`config.mk`:
```
export PLATFORM = ihp-sg13g2
export DESIGN_NAME = axi_rd_arbiter
export DESIGN_NICKNAME = d
export VERILOG_FILES = /design/src/rtl/axi_rd_arbiter.sv
export SDC_FILE = /design/constraint.sdc
export NUM_CORES = 1
export LEC_CHECK = 0
export BUFFER_PORTS_ARGS = -buffer_cell sg13g2_buf_2
export CORE_MARGIN = 25
export CORE_UTILIZATION = 39
export CTS_CLUSTER_SIZE = 7
export DETAILED_ROUTE_END_ITERATION = 6
export GPL_TIMING_DRIVEN = 0
export PLACE_DENSITY = 0.91
export SLEW_MARGIN = 0
export SYNTH_ARGS = -nofsm -noshare
export SYNTH_HDL_FRONTEND = slang
export SYNTH_SLANG_ARGS = --single-unit
```
`constraint.sdc`:
```
create_clock -name clk -period 3.4 [get_ports clk]
set_input_delay 0.68 -clock clk [delete_from_list [all_inputs] [get_ports clk]]
set_output_delay 0.68 -clock clk [all_outputs]
set_load 0.01 [all_outputs]
```
`src/rtl/axi_rd_arbiter.sv`:
```
// Round-robin, burst-atomic arbiter sharing one AXI4 read channel between two
// read masters (0 = instruction fetch, 1 = data load), with a burst-length check.
module axi_rd_arbiter #(
    parameter int ADDR_W = 28,
    parameter int DATA_W = 128,
    parameter int ID_W   = 4
) (
    input  logic              clk,
    input  logic              rst,

    input  logic [ID_W-1:0]   m0_arid,
    input  logic [ADDR_W-1:0] m0_araddr,
    input  logic [7:0]        m0_arlen,
    input  logic [2:0]        m0_arsize,
    input  logic [1:0]        m0_arburst,
    input  logic              m0_arvalid,
    output logic              m0_arready,
    output logic [DATA_W-1:0] m0_rdata,
    output logic [ID_W-1:0]   m0_rid,
    output logic [1:0]        m0_rresp,
    output logic              m0_rlast,
    output logic              m0_rvalid,
    input  logic              m0_rready,

    input  logic [ID_W-1:0]   m1_arid,
    input  logic [ADDR_W-1:0] m1_araddr,
    input  logic [7:0]        m1_arlen,
    input  logic [2:0]        m1_arsize,
    input  logic [1:0]        m1_arburst,
    input  logic              m1_arvalid,
    output logic              m1_arready,
    output logic [DATA_W-1:0] m1_rdata,
    output logic [ID_W-1:0]   m1_rid,
    output logic [1:0]        m1_rresp,
    output logic              m1_rlast,
    output logic              m1_rvalid,
    input  logic              m1_rready,

    output logic [ID_W-1:0]   s_axi_arid,
    output logic [ADDR_W-1:0] s_axi_araddr,
    output logic [7:0]        s_axi_arlen,
    output logic [2:0]        s_axi_arsize,
    output logic [1:0]        s_axi_arburst,
    output logic              s_axi_arvalid,
    input  logic              s_axi_arready,
    input  logic [ID_W-1:0]   s_axi_rid,
    input  logic [DATA_W-1:0] s_axi_rdata,
    input  logic [1:0]        s_axi_rresp,
    input  logic              s_axi_rlast,
    input  logic              s_axi_rvalid,
    output logic              s_axi_rready,

    output logic              owner,
    output logic              busy,
    output logic              len_err
);

    typedef enum logic [1:0] {IDLE, ADDR, DATA} state_t;

    state_t              state_q;
    logic                owner_q;
    logic                last_grant_q;
    logic                len_err_q;
    logic                arvalid_q;
    logic [7:0]          beat_cnt_q;
    logic [ID_W-1:0]     arid_q;
    logic [ADDR_W-1:0]   araddr_q;
    logic [7:0]          arlen_q;
    logic [2:0]          arsize_q;
    logic [1:0]          arburst_q;

    logic                gnt_valid;
    logic                gnt_port;
    logic                in_data;
    logic                r_hs;
    logic [ID_W-1:0]     arid_d;
    logic [ADDR_W-1:0]   araddr_d;
    logic [7:0]          arlen_d;
    logic [2:0]          arsize_d;
    logic [1:0]          arburst_d;

    // A lone requester wins; on a tie the port not granted last time wins.
    assign gnt_valid = (state_q == IDLE) && !rst && (m0_arvalid || m1_arvalid);
    assign gnt_port  = (m0_arvalid && m1_arvalid) ? ~last_grant_q : m1_arvalid;

    assign m0_arready = gnt_valid && !gnt_port;
    assign m1_arready = gnt_valid &&  gnt_port;

    assign arid_d    = gnt_port ? m1_arid    : m0_arid;
    assign araddr_d  = gnt_port ? m1_araddr  : m0_araddr;
    assign arlen_d   = gnt_port ? m1_arlen   : m0_arlen;
    assign arsize_d  = gnt_port ? m1_arsize  : m0_arsize;
    assign arburst_d = gnt_port ? m1_arburst : m0_arburst;

    // R channel is a pure pass-through gated to the owner; outside DATA stray
    // slave beats are held off with rready low rather than dropped.
    assign in_data      = (state_q == DATA);
    assign s_axi_rready = in_data && (owner_q ? m1_rready : m0_rready);
    assign m0_rvalid    = in_data && !owner_q && s_axi_rvalid;
    assign m1_rvalid    = in_data &&  owner_q && s_axi_rvalid;
    assign r_hs         = s_axi_rvalid && s_axi_rready;

    assign m0_rdata = s_axi_rdata;
    assign m0_rid   = s_axi_rid;
    assign m0_rresp = s_axi_rresp;
    assign m0_rlast = s_axi_rlast;
    assign m1_rdata = s_axi_rdata;
    assign m1_rid   = s_axi_rid;
    assign m1_rresp = s_axi_rresp;
    assign m1_rlast = s_axi_rlast;

    assign s_axi_arid    = arid_q;
    assign s_axi_araddr  = araddr_q;
    assign s_axi_arlen   = arlen_q;
    assign s_axi_arsize  = arsize_q;
    assign s_axi_arburst = arburst_q;
    assign s_axi_arvalid = arvalid_q;

    assign owner   = owner_q;
    assign busy    = (state_q != IDLE);
    assign len_err = len_err_q;

    always_ff @(posedge clk or posedge rst) begin
        if (rst) begin
            state_q      <= IDLE;
            owner_q      <= 1'b0;
            last_grant_q <= 1'b1;
            len_err_q    <= 1'b0;
            arvalid_q    <= 1'b0;
            beat_cnt_q   <= 8'd0;
            // NOTE: the AR field registers are reset too, so the slave never sees stale fields after reset.
            arid_q       <= '0;
            araddr_q     <= '0;
            arlen_q      <= 8'd0;
            arsize_q     <= 3'd0;
            arburst_q    <= 2'd0;
        end else begin
            // NOTE: non-blocking assignments make every register update from pre-edge values.
            case (state_q)
                IDLE: begin
                    if (gnt_valid) begin
                        arid_q       <= arid_d;
                        araddr_q     <= araddr_d;
                        arlen_q      <= arlen_d;
                        arsize_q     <= arsize_d;
                        arburst_q    <= arburst_d;
                        owner_q      <= gnt_port;
                        last_grant_q <= gnt_port;
                        beat_cnt_q   <= 8'd0;
                        arvalid_q    <= 1'b1;
                        state_q      <= ADDR;
                    end
                end
                ADDR: begin
                    if (s_axi_arready) begin
                        arvalid_q <= 1'b0;
                        state_q   <= DATA;
                    end
                end
                DATA: begin
                    if (r_hs) begin
                        beat_cnt_q <= beat_cnt_q + 8'd1;
                        if (s_axi_rlast) begin
                            state_q <= IDLE;
                            if (beat_cnt_q != arlen_q) len_err_q <= 1'b1;
                        end else if (beat_cnt_q == arlen_q) begin
                            // Final expected beat arrived without rlast: flag it, keep forwarding.
                            len_err_q <= 1'b1;
                        end
                    end
                end
                default: state_q <= IDLE;
            endcase
        end
    end

endmodule
```
`ihp-sg13g2_excerpts/config.mk`:
```
# Excerpt of ihp-sg13g2/config.mk
# A value set with ?= is a default, which the design's own settings replace.
export DONT_USE_CELLS += \
sg13g2_lgcp_1 \
sg13g2_sighold \
sg13g2_slgcp_1 \
sg13g2_dfrbp_2
export IO_PLACER_V ?= Metal2
export IO_PLACER_H ?= Metal3
export CORE_MARGIN ?= 17.5
export PLACE_DENSITY ?= 0.65
export MIN_ROUTING_LAYER    ?= Metal2
export MAX_ROUTING_LAYER    ?= Metal5
```
`ihp-sg13g2_excerpts/tech.lef`:
```
# Excerpt of ihp-sg13g2/lef/sg13g2_tech.lef
LAYER Metal1
  TYPE ROUTING ;
  DIRECTION HORIZONTAL ;
  PITCH 0.42 ;
  WIDTH 0.16 ;
END Metal1
LAYER Metal2
  TYPE ROUTING ;
  DIRECTION VERTICAL ;
  PITCH 0.48 ;
  WIDTH 0.20 ;
END Metal2
LAYER Metal3
  TYPE ROUTING ;
  DIRECTION HORIZONTAL ;
  PITCH 0.42 ;
  WIDTH 0.20 ;
END Metal3
LAYER Metal4
  TYPE ROUTING ;
  DIRECTION VERTICAL ;
  PITCH 0.48 ;
  WIDTH 0.20 ;
END Metal4
LAYER Metal5
  TYPE ROUTING ;
  DIRECTION HORIZONTAL ;
  PITCH 0.42 ;
  WIDTH 0.20 ;
END Metal5
# Excerpt of ihp-sg13g2/lef/sg13g2_stdcell.lef
SITE CoreSite
  CLASS CORE ;
  SIZE 0.48 BY 3.78 ;
END CoreSite
```
`ihp-sg13g2_excerpts/setRC.tcl`:
```
# Excerpt of ihp-sg13g2/setRC.tcl
# kohm/um and pF/um, for estimates until the routed wires are extracted.
set_layer_rc -layer Metal2 -resistance 2.53519E-03 -capacitance 1.69121E-04
set_layer_rc -layer Metal3 -resistance 1.54329E-03 -capacitance 1.82832E-04
set_layer_rc -layer Metal4 -resistance 6.31424E-04 -capacitance 1.66454E-04
set_layer_rc -layer Metal5 -resistance 6.84051E-04 -capacitance 8.57431E-05
set_wire_rc -signal -resistance 2.07259E-03 -capacitance 1.73072E-04
set_wire_rc -clock -resistance 2.48603E-03 -capacitance 1.44812E-04
```
`ihp-sg13g2_excerpts/cells.lib`:
```
/* Excerpt of the cell library that the flow read, with its values unchanged. Cells: for some kinds
   of gate, the type with the most total area after synthesis. It also covers part of the worst
   setup path after synthesis. Some of that path's arcs have their delay table, in full. The other
   tables are samples, cut to their first index points. Everything else is left out. */
/* ihp-sg13g2/lib/sg13g2_stdcell_typ_1p20V_25C.lib */
library (sg13g2_stdcell_typ_1p20V_25C) {
  delay_model : table_lookup;
  capacitive_load_unit (1,pf);
  leakage_power_unit : "1pW";
  time_unit : "1ns";
  voltage_unit : "1V";
  input_threshold_pct_fall : 50;
  input_threshold_pct_rise : 50;
  nom_temperature : 25;
  nom_voltage : 1.2;
  output_threshold_pct_fall : 50;
  output_threshold_pct_rise : 50;
  slew_lower_threshold_pct_fall : 20;
  slew_lower_threshold_pct_rise : 20;
  slew_upper_threshold_pct_fall : 80;
  slew_upper_threshold_pct_rise : 80;
  operating_conditions (sg13g2_stdcell_typ_1p20V_25C) {
    process : 1;
    temperature : 25;
    voltage : 1.2;
  }
  power_lut_template (POWER_7x7ds1) {
    variable_1 : input_transition_time;
    variable_2 : total_output_net_capacitance;
  }
  lu_table_template (TIMING_DELAY_7x7ds1) {
    variable_1 : input_net_transition;
    variable_2 : total_output_net_capacitance;
  }
  power_lut_template (passive_POWER_7x1ds1) {
    variable_1 : input_transition_time;
  }
  cell (sg13g2_and2_1) {
    area : 9.072;
    pin (X) {
      direction : "output";
      function : "(A*B)";
      timing () {
        related_pin : "A";
        timing_sense : positive_unate;
        timing_type : combinational;
        cell_rise (TIMING_DELAY_7x7ds1) {
          index_1 ("0.0186, 0.0966, 0.174, 0.3294, 0.6408, 1.263, 2.5074");
          index_2 ("0.001, 0.0234, 0.039, 0.0648, 0.108, 0.18, 0.3");
          values ( \
            "0.0662975, 0.135082, 0.178785, 0.250414, 0.370133, 0.569514, 0.901405", \
            "0.0984872, 0.168245, 0.211872, 0.283658, 0.403311, 0.603293, 0.934841", \
            "0.119611, 0.190195, 0.234048, 0.305842, 0.425474, 0.624939, 0.957404", \
            "0.149466, 0.222967, 0.266575, 0.337999, 0.457728, 0.657588, 0.989787", \
            "0.189275, 0.270038, 0.31354, 0.384691, 0.503639, 0.703789, 1.03538", \
            "0.24278, 0.336912, 0.380839, 0.4522, 0.570777, 0.769751, 1.10164", \
            "0.314294, 0.430414, 0.478318, 0.550556, 0.670703, 0.870141, 1.2022" \
          );
        }
      }
    }
    pin (A) {
      direction : "input";
      capacitance : 0.00254256;
    }
    pin (B) {
      direction : "input";
      capacitance : 0.00253612;
    }
  }
  cell (sg13g2_buf_1) {
    area : 7.2576;
    cell_leakage_power : 110.317;
    pin (X) {
      direction : "output";
      function : "A";
      internal_power () {
        related_pin : "A";
        rise_power (POWER_7x7ds1) {
          index_1 ("0.0186, 0.0966, 0.174");
          index_2 ("0.001, 0.0234");
          values ( \
            "0.00571442, 0.00612442", \
            "0.00544305, 0.00577911", \
            "0.00548104, 0.00572757" \
          );
        }
      }
    }
    pin (A) {
      direction : "input";
      capacitance : 0.00226339;
    }
  }
  cell (sg13g2_buf_4) {
    area : 14.5152;
    pin (X) {
      direction : "output";
      function : "A";
      timing () {
        related_pin : "A";
        timing_sense : positive_unate;
        timing_type : combinational;
        cell_rise (TIMING_DELAY_7x7ds1) {
          index_1 ("0.0186, 0.0966, 0.174, 0.3294, 0.6408, 1.263, 2.5074");
          index_2 ("0.001, 0.0936, 0.156, 0.2592, 0.432, 0.72, 1.2");
          values ( \
            "0.0708627, 0.146472, 0.190494, 0.262318, 0.382614, 0.582578, 0.915767", \
            "0.112562, 0.189354, 0.233147, 0.305124, 0.425221, 0.625319, 0.958699", \
            "0.142069, 0.221334, 0.264958, 0.336668, 0.456993, 0.657009, 0.989728", \
            "0.186016, 0.270647, 0.313167, 0.384914, 0.504516, 0.704125, 1.03711", \
            "0.250398, 0.343617, 0.387176, 0.458528, 0.576566, 0.774763, 1.10751", \
            "0.343592, 0.452729, 0.497676, 0.567669, 0.685707, 0.882699, 1.21466", \
            "0.476174, 0.609273, 0.659483, 0.731131, 0.84833, 1.04444, 1.3752" \
          );
        }
      }
    }
    pin (A) {
      direction : "input";
      capacitance : 0.00370215;
    }
  }
  cell (sg13g2_dfrbpq_1) {
    area : 48.9888;
    cell_leakage_power : 510.516;
    pin (Q) {
      direction : "output";
      function : "IQ";
    }
    pin (CLK) {
      direction : "input";
      capacitance : 0.00276968;
      internal_power () {
        rise_power (passive_POWER_7x1ds1) {
          index_1 ("0.0186, 0.0966, 0.174");
          values ( \
            "0.0110468, 0.0106605, 0.0106869" \
          );
        }
      }
    }
    pin (D) {
      direction : "input";
      capacitance : 0.00141962;
    }
    pin (RESET_B) {
      direction : "input";
      capacitance : 0.00508666;
    }
    ff (IQ,IQN) {
      clear : "RESET_B'";
      clocked_on : "CLK";
      next_state : "D";
    }
  }
  cell (sg13g2_mux2_1) {
    area : 18.144;
    cell_leakage_power : 246.339;
    pin (X) {
      direction : "output";
      function : "(!S*A0)+(S*A1)";
    }
    pin (A0) {
      direction : "input";
      capacitance : 0.00278055;
    }
    pin (A1) {
      direction : "input";
      capacitance : 0.00288461;
    }
    pin (S) {
      direction : "input";
      capacitance : 0.00505031;
    }
  }
  cell (sg13g2_nor2_1) {
    area : 7.2576;
    pin (Y) {
      direction : "output";
      function : "!(A+B)";
      timing () {
        related_pin : "A";
        timing_sense : negative_unate;
        timing_type : combinational;
        cell_fall (TIMING_DELAY_7x7ds1) {
          index_1 ("0.0186, 0.0966, 0.174, 0.3294, 0.6408, 1.263, 2.5074");
          index_2 ("0.001, 0.0234, 0.039, 0.0648, 0.108, 0.18, 0.3");
          values ( \
            "0.025147, 0.0766595, 0.111257, 0.168277, 0.263659, 0.422567, 0.687349", \
            "0.0514367, 0.123247, 0.160424, 0.218452, 0.313842, 0.472716, 0.7375", \
            "0.0665129, 0.158645, 0.202051, 0.265063, 0.362905, 0.521918, 0.786488", \
            "0.0866908, 0.21205, 0.267323, 0.343777, 0.45335, 0.618683, 0.883989", \
            "0.113926, 0.290583, 0.365769, 0.466, 0.602317, 0.793894, 1.07699", \
            "0.148626, 0.400171, 0.507214, 0.64446, 0.829718, 1.07396, 1.41199", \
            "0.191444, 0.541828, 0.697173, 0.897456, 1.15292, 1.49153, 1.93182" \
          );
        }
      }
    }
    pin (A) {
      direction : "input";
      capacitance : 0.00304068;
    }
    pin (B) {
      direction : "input";
      capacitance : 0.00291906;
    }
  }
  cell (sg13g2_o21ai_1) {
    area : 9.072;
    cell_leakage_power : 126.64;
    pin (Y) {
      direction : "output";
      function : "!((A1+A2)*B1)";
    }
    pin (A1) {
      direction : "input";
      capacitance : 0.00337155;
    }
    pin (A2) {
      direction : "input";
      capacitance : 0.0033406;
    }
    pin (B1) {
      direction : "input";
      capacitance : 0.00320963;
    }
  }
  cell (sg13g2_xnor2_1) {
    area : 14.5152;
    cell_leakage_power : 194.767;
    pin (Y) {
      direction : "output";
      function : "!(A^B)";
    }
    pin (A) {
      direction : "input";
      capacitance : 0.00562179;
    }
    pin (B) {
      direction : "input";
      capacitance : 0.00508831;
    }
  }
}
```
=== Yosys cells after proc, flatten, opt, wreduce, memory -nomap -nowiden ===
Cells that the tools add are included.

* Register bits after elaboration: 59
* Bits of input ports: 233

* Add/sub/neg operators: 1
* Mux-type cells: 21
* Bitwise operators: 1
* Equal/unequal tests: 9
* Reduce and logical (&&, ||, !) cells: 25

{| class="wikitable"
|+ Operators by type and width
! cell !! count
|-
| $mux W28 || 1
|-
| $mux W8 || 3
|-
| $pmux W8 S2 || 1
|-
| $logic_and A1 B1 Y1 || 11
|-
| $mux W2 || 5
|-
| $add A8 B1 Y8 const B || 1
|-
| $eq A8 B8 Y1 || 1
|-
| $ne A8 B8 Y1 || 1
|-
| $reduce_and A4 Y1 || 2
|-
| $reduce_bool A2 Y1 || 4
|-
| $mux W1 || 7
|-
| $ne A2 B2 Y1 const B || 3
|-
| $pmux W2 S3 || 1
|-
| $reduce_and A3 Y1 || 2
|-
| $mux W4 || 1
|-
| $ne A2 B1 Y1 const B || 2
|-
| $logic_not A1 Y1 || 3
|-
| $mux W3 || 1
|-
| $eq A2 B1 Y1 const B || 1
|-
| $eq A2 B2 Y1 const B || 1
|-
| $logic_not A2 Y1 || 1
|-
| $pmux W1 S2 || 1
|-
| $reduce_and A2 Y1 || 1
|-
| $logic_or A1 B1 Y1 || 1
|-
| $not A1 Y1 || 1
|}

=== Logic depth before layout (Yosys ltp) ===
* Depth after elaboration: 5
* Mapped depth: 6

=== Least setup slack after synthesis ===
No wires, ideal clock.

* Path kind: in2out
* From: input port m0_arvalid
* To: output port m0_arready
* Slack: 1.529 ns
* Required time: 2.720 ns
* Arrival: 1.191 ns
* Cell stages on the path: 5
* Path through: nor2_1 > nor3_1 > buf_4 > buf_4 > and2_1

* Word-level cells in the longest chain between the ends: 4

{| class="wikitable"
|+ RTL lines
! item !! line !! source
|-
| start, declared || 16 || <nowiki>input logic m0_arvalid,</nowiki>
|-
| $logic_and A1 B1 Y1 || 84 || <nowiki>assign gnt_port = (m0_arvalid && m1_arvalid) ? ~last_grant_q : m1_arvalid;</nowiki>
|-
| $mux W1 || 84 ||
|-
| $logic_not A1 Y1 || 86 || <nowiki>assign m0_arready = gnt_valid && !gnt_port;</nowiki>
|-
| $logic_and A1 B1 Y1 * || 86 ||
|-
| end, declared || 17 || <nowiki>output logic m0_arready,</nowiki>
|}

Every way passes the cells marked *; elsewhere a longest branch is shown, timed or not.

=== Worst setup path after layout ===
* From: input port m0_arvalid
* To: output port m1_arready

* Word-level cells in the longest chain between the ends: 3

{| class="wikitable"
|+ RTL lines
! item !! line !! source
|-
| $logic_and A1 B1 Y1 / $logic_or A1 B1 Y1 (equally long branches) || 84, 83 ||
|-
| $mux W1 / $logic_and A1 B1 Y1 (equally long branches) || 84, 83 ||
|-
| $logic_and A1 B1 Y1 * || 87 || <nowiki>assign m1_arready = gnt_valid && gnt_port;</nowiki>
|-
| end, declared || 31 || <nowiki>output logic m1_arready,</nowiki>
|}

Marks and branches as above.

=== Use of the excerpt's cells after synthesis ===
{| class="wikitable"
|+ Instances and area
! cell type !! count !! area of all instances (µm²)
|-
| dfrbpq_1 || 59 || 2890.3
|-
| buf_1 || 271 || 1966.8
|-
| mux2_1 || 92 || 1669.2
|-
| xnor2_1 || 8 || 116.1
|-
| o21ai_1 || 9 || 81.6
|-
| buf_4 || 4 || 58.1
|-
| nor2_1 || 5 || 36.3
|-
| and2_1 || 2 || 18.1
|-
| other types (18) || 54 || 642.3
|-
| all cells || 504 || 7478.9
|}

=== Worst setup path after synthesis, arc by arc ===
No wires, ideal clock.

* Path kind: in2out
* Input arrival: 0.6800 ns

{| class="wikitable"
|+ Arc by arc
! cell type !! arc !! transitions !! input transition (ns) !! output load (pF) !! cell delay (ns) !! output arrival (ns)
|-
| nor2_1 || A -> Y || rise -> fall || 0.0000 || 0.0055 || 0.0283 || 0.7083
|-
| nor3_1 || B -> Y || fall -> rise || 0.0243 || 0.0039 || 0.0986 || 0.8069
|-
| buf_4 || A -> X || rise -> rise || 0.0941 || 0.0489 || 0.1509 || 0.9578
|-
| buf_4 || A -> X || rise -> rise || 0.0665 || 0.0355 || 0.1249 || 1.0826
|-
| and2_1 || A -> X || rise -> rise || 0.0533 || 0.0100 || 0.1084 || 1.1910
|}

* Arrival: 1.1910 ns
* Required time: 2.7200 ns
* Slack: 1.5290 ns

==> results.json <==
{
  "grt_start_max_net_pins": 17,
  "drcViolationCount": 0,
  "worst_pin_slew_ns": 0.298,
  "detailedRoute.firstIterationViolations": 228,
  "insertion_delay_ns": 0.33,
  "synth_top_area_cell": "sg13g2_dfrbpq_1",
  "leakage_nw": 539,
  "critical_path_cell_sequence": "buf_2, inv_1, o21ai_1, buf_4, buf_1, buf_8, buf_1, nor2_1, buf_2",
  "gr-usage-all-layers_pct": 12.4,
  "die-area_mm2": 0.0355,
  "power_per_cell_area_mw_per_mm2": 266,
  "critical_path_class": "input pin to primary output",
  "globalRouteOverflowTotal": 0,
  "area.growth.synth_to_final_pct": 59.0,
  "area_used_by_sequential_logic_in_the_layout_mm2": 0.00289,
  "cts-buffers-inserted": 17,
  "path_max_fanout": 8,
  "cts_tree": "built",
  "clock_tree.root_cell": "sg13g2_buf_4",
  "timing.critical_path.arrival_ns": 1.96,
  "rel_slew_slack_pct": 88.1,
  "chipWidth_um": 188,
  "fillCellCount": 931,
  "num_antenna_cells": 0,
  "htreeDepth": 4,
  "synth.lib_cells_used.distinct": 26,
  "combPwrFrac_pct": 35.6,
  "wl_final_um": 34600,
  "final_util_pct": 63.4,
  "p_seq_share_pct": 46.7,
  "ys_seq_elements": 59,
  "synth_warnings": 1,
  "cts_hold_repair.buffers": 0,
  "slowest_delay_ns": 0.27,
  "routed-wl-metal4_um": 908,
  "final_layout_size_suffix_gt1_share_pct": 46.5,
  "num_vias": 4574,
  "post_synth_main_area_contributors": "sg13g2_dfrbpq_1 (39%), sg13g2_buf_1 (26%), sg13g2_mux2_1 (22%)",
  "maxCapViolations": 0,
  "wire_length_of_the_first_global_routing_pass_um": 46200,
  "synth_area_per_cell_um2": 14.8,
  "clockPowerShare_pct": 17.7,
  "fanout_violations": 1,
  "swShare_pct": 26.0,
  "switching_power_w": 0.000825,
  "timing.setup.tns_ns": 0,
  "routedLengthmetal2_um": 18600,
  "postSynthCellCount": 504,
  "synth.top_cells.by_count": "sg13g2_buf_1 (271), sg13g2_mux2_1 (92), sg13g2_dfrbpq_1 (59)",
  "multiInputGateArea_mm2": 0.00235,
  "numPortBuffers": 422,
  "setup_violations": 0,
  "worst_hold_path.num_cells": 2,
  "post-route-period-util_pct": 77.7,
  "start_util_pct": 39.9,
  "die-height_um": 188,
  "core_region_area_mm2": 0.0187,
  "layout.nets": 1201,
  "synth.top_cell.area_share_pct": 38.6,
  "floorplan.io_pins": 557,
  "number_of_well_taps": 0,
  "first_global_vias": 4740,
  "syn-cell-area_mm2": 0.00748,
  "yosys_most_used_dff": "sg13g2_dfrbpq_1",
  "routed_via_density": 4.71,
  "crit_required_ns": 2.72,
  "drt_first_pass_iters": 4,
  "cts-resized-gates": 0,
  "vdd.ir_drop.worst_mv": 5.79,
  "metal3_length_um": 15100,
  "timing.final.max_slew_violations": 0,
  "crit_path_start_kind": "input pin",
  "cts.sinks": 59,
  "run_status": "finished, violations left",
  "antenna_violations_before_repair": 0,
  "post_drt_wl_per_cell_um": 35.6,
  "yosys.cell_count.top_type": "sg13g2_buf_1",
  "clkSlewWorstSetupHoldPaths_ns": 0.03,
  "placementRows": 36,
  "post-cts-setup-buffer-count": 0,
  "achievable-frequency_mhz": 378,
  "finalHoldViolCount": 0,
  "placed_wire_length_estimate_um": 31800,
  "skew_ns": 0.00545,
  "min_period_ns": 2.64,
  "cts-root-to-sink-buffers": 2,
  "last_weighted_congestion_value_of_the_routability_driven_placer": 0.647,
  "type_of_destination_of_the_critical_path": "primary output",
  "failed_checks": "fanout limit",
  "final_antenna_net_count": 0,
  "syn-num-nets": 737,
  "grt_setup_unrepaired": "no",
  "rr_worst_depth": 7,
  "internal-power_w": 0.00234,
  "crit_slowest_cell": "sg13g2_buf_1",
  "worstHoldPathType": "flop to flop",
  "synth.yosys.seq_area_share_pct": 38.6
}
==> sequential cells by signal, indices dropped and copies added (netlist names), 2 cells and up <==
name and cells:
s_axi_arid 4, s_axi_araddr 28, s_axi_arsize 3, s_axi_arlen 8
beat_cnt_q 8, state_q 2, s_axi_arburst 2
==> final timing paths <==
kind | end | start | slack (ns)
max | m1_arready | m0_arvalid | 0.76
min | last_grant_q | last_grant_q | 0.30
max reg2reg | s_axi_arid[2] | last_grant_q | 1.76
min reg2reg | last_grant_q | last_grant_q | 0.30
max in group asynchronous | s_axi_araddr[15] | rst | 2.16
min in group asynchronous | s_axi_araddr[8] | rst | 0.84
==> placed cells by master, fill, tap and decap left out, types with 4 or more instances in the layout <==
| master | instances |
|---|---|
| sg13g2_buf_2 | 423 |
| sg13g2_buf_1 | 294 |
| sg13g2_mux2_1 | 92 |
| sg13g2_dfrbpq_1 | 59 |
| sg13g2_buf_8 | 23 |
| sg13g2_inv_1 | 13 |
| sg13g2_o21ai_1 | 9 |
| sg13g2_xnor2_1 | 8 |
| sg13g2_nand4_1 | 7 |
| sg13g2_nand3_1 | 6 |
| sg13g2_buf_4 | 5 |
| sg13g2_nor2_1 | 5 |
| sg13g2_or3_1 | 4 |
==> layer usage <==
layer   vias up  GRT usage, %  share of wire, %
Metal5        -             0                 0
Metal4        0         0.729               2.6
Metal3      100          19.7                44
Metal2     2115          30.3                54
Metal1     2359             -                 -
==> power groups by stage <==
stage | Combinational (W) | Clock (W) | Sequential, W
2_1_floorplan | 0.000538 | 0 | 0.00152
3_3_place_gp | 0.00109 | 0 | 0.00148
3_5_place_dp | 0.00114 | 0 | 0.00149
4_1_cts | 0.00114 | 0.000569 | 0.00148
5_1_grt | 0.00121 | 0.000606 | 0.00151
6_report | 0.00113 | 0.000560 | 0.00148
==> final cells by class <==
| cell class | count | share of cell area (%) |
|---|---|---|
| clock buffer | 17 | 3.30 |
| sequential | 59 | 24.3 |
| inverter | 8 | 0.366 |
| clock inverter | 5 | 0.229 |
| multi-input combinational | 154 | 19.7 |
| buffer | 283 | 18.5 |
| timing repair buffer | 445 | 33.6 |
==> logic make-up (layout without fill, tap and decap cells) <==
| family | Yosys count | in the layout | synth area share, % |
|---|---|---|---|
| buffers and inverters | 291 | 758 | 30.0 |
| muxes | 92 | 92 | 22.3 |
| DFF | 59 | 59 | 38.6 |
| and+or+nand+nor | 36 | 36 | 4.97 |
| AOI/OAI and AO/OA | 15 | 15 | 1.94 |
| xor gates and xnor gates | 11 | 11 | 2.13 |
==> critical path: cells and delay by family <==
| kind | cells | cell delay, ns |
|---|---|---|
| AOI/OAI and AO/OA | 1 | 0.17 |
| buffers and inverters | 7 | 1.00 |
| and+or+nand+nor | 1 | 0.11 |
==> stage by stage <==
step	area [um2]	hold WS (ns)	setup slack (ns)	instances	power (W)
4_1_cts	11900	0.301	0.704	971	0.00319
5_1_grt	11900	0.315	0.602	971	0.00332
2_1_floorplan	7480	0.272	1.48	504	0.00206
3_5_place_dp	11500	0.293	0.711	949	0.00262
3_3_place_gp	11300	0.285	1.05	926	0.00257
6_report	11900	0.296	0.757	971	0.00317
No activity file was read; power rests on OpenSTA's default activity.
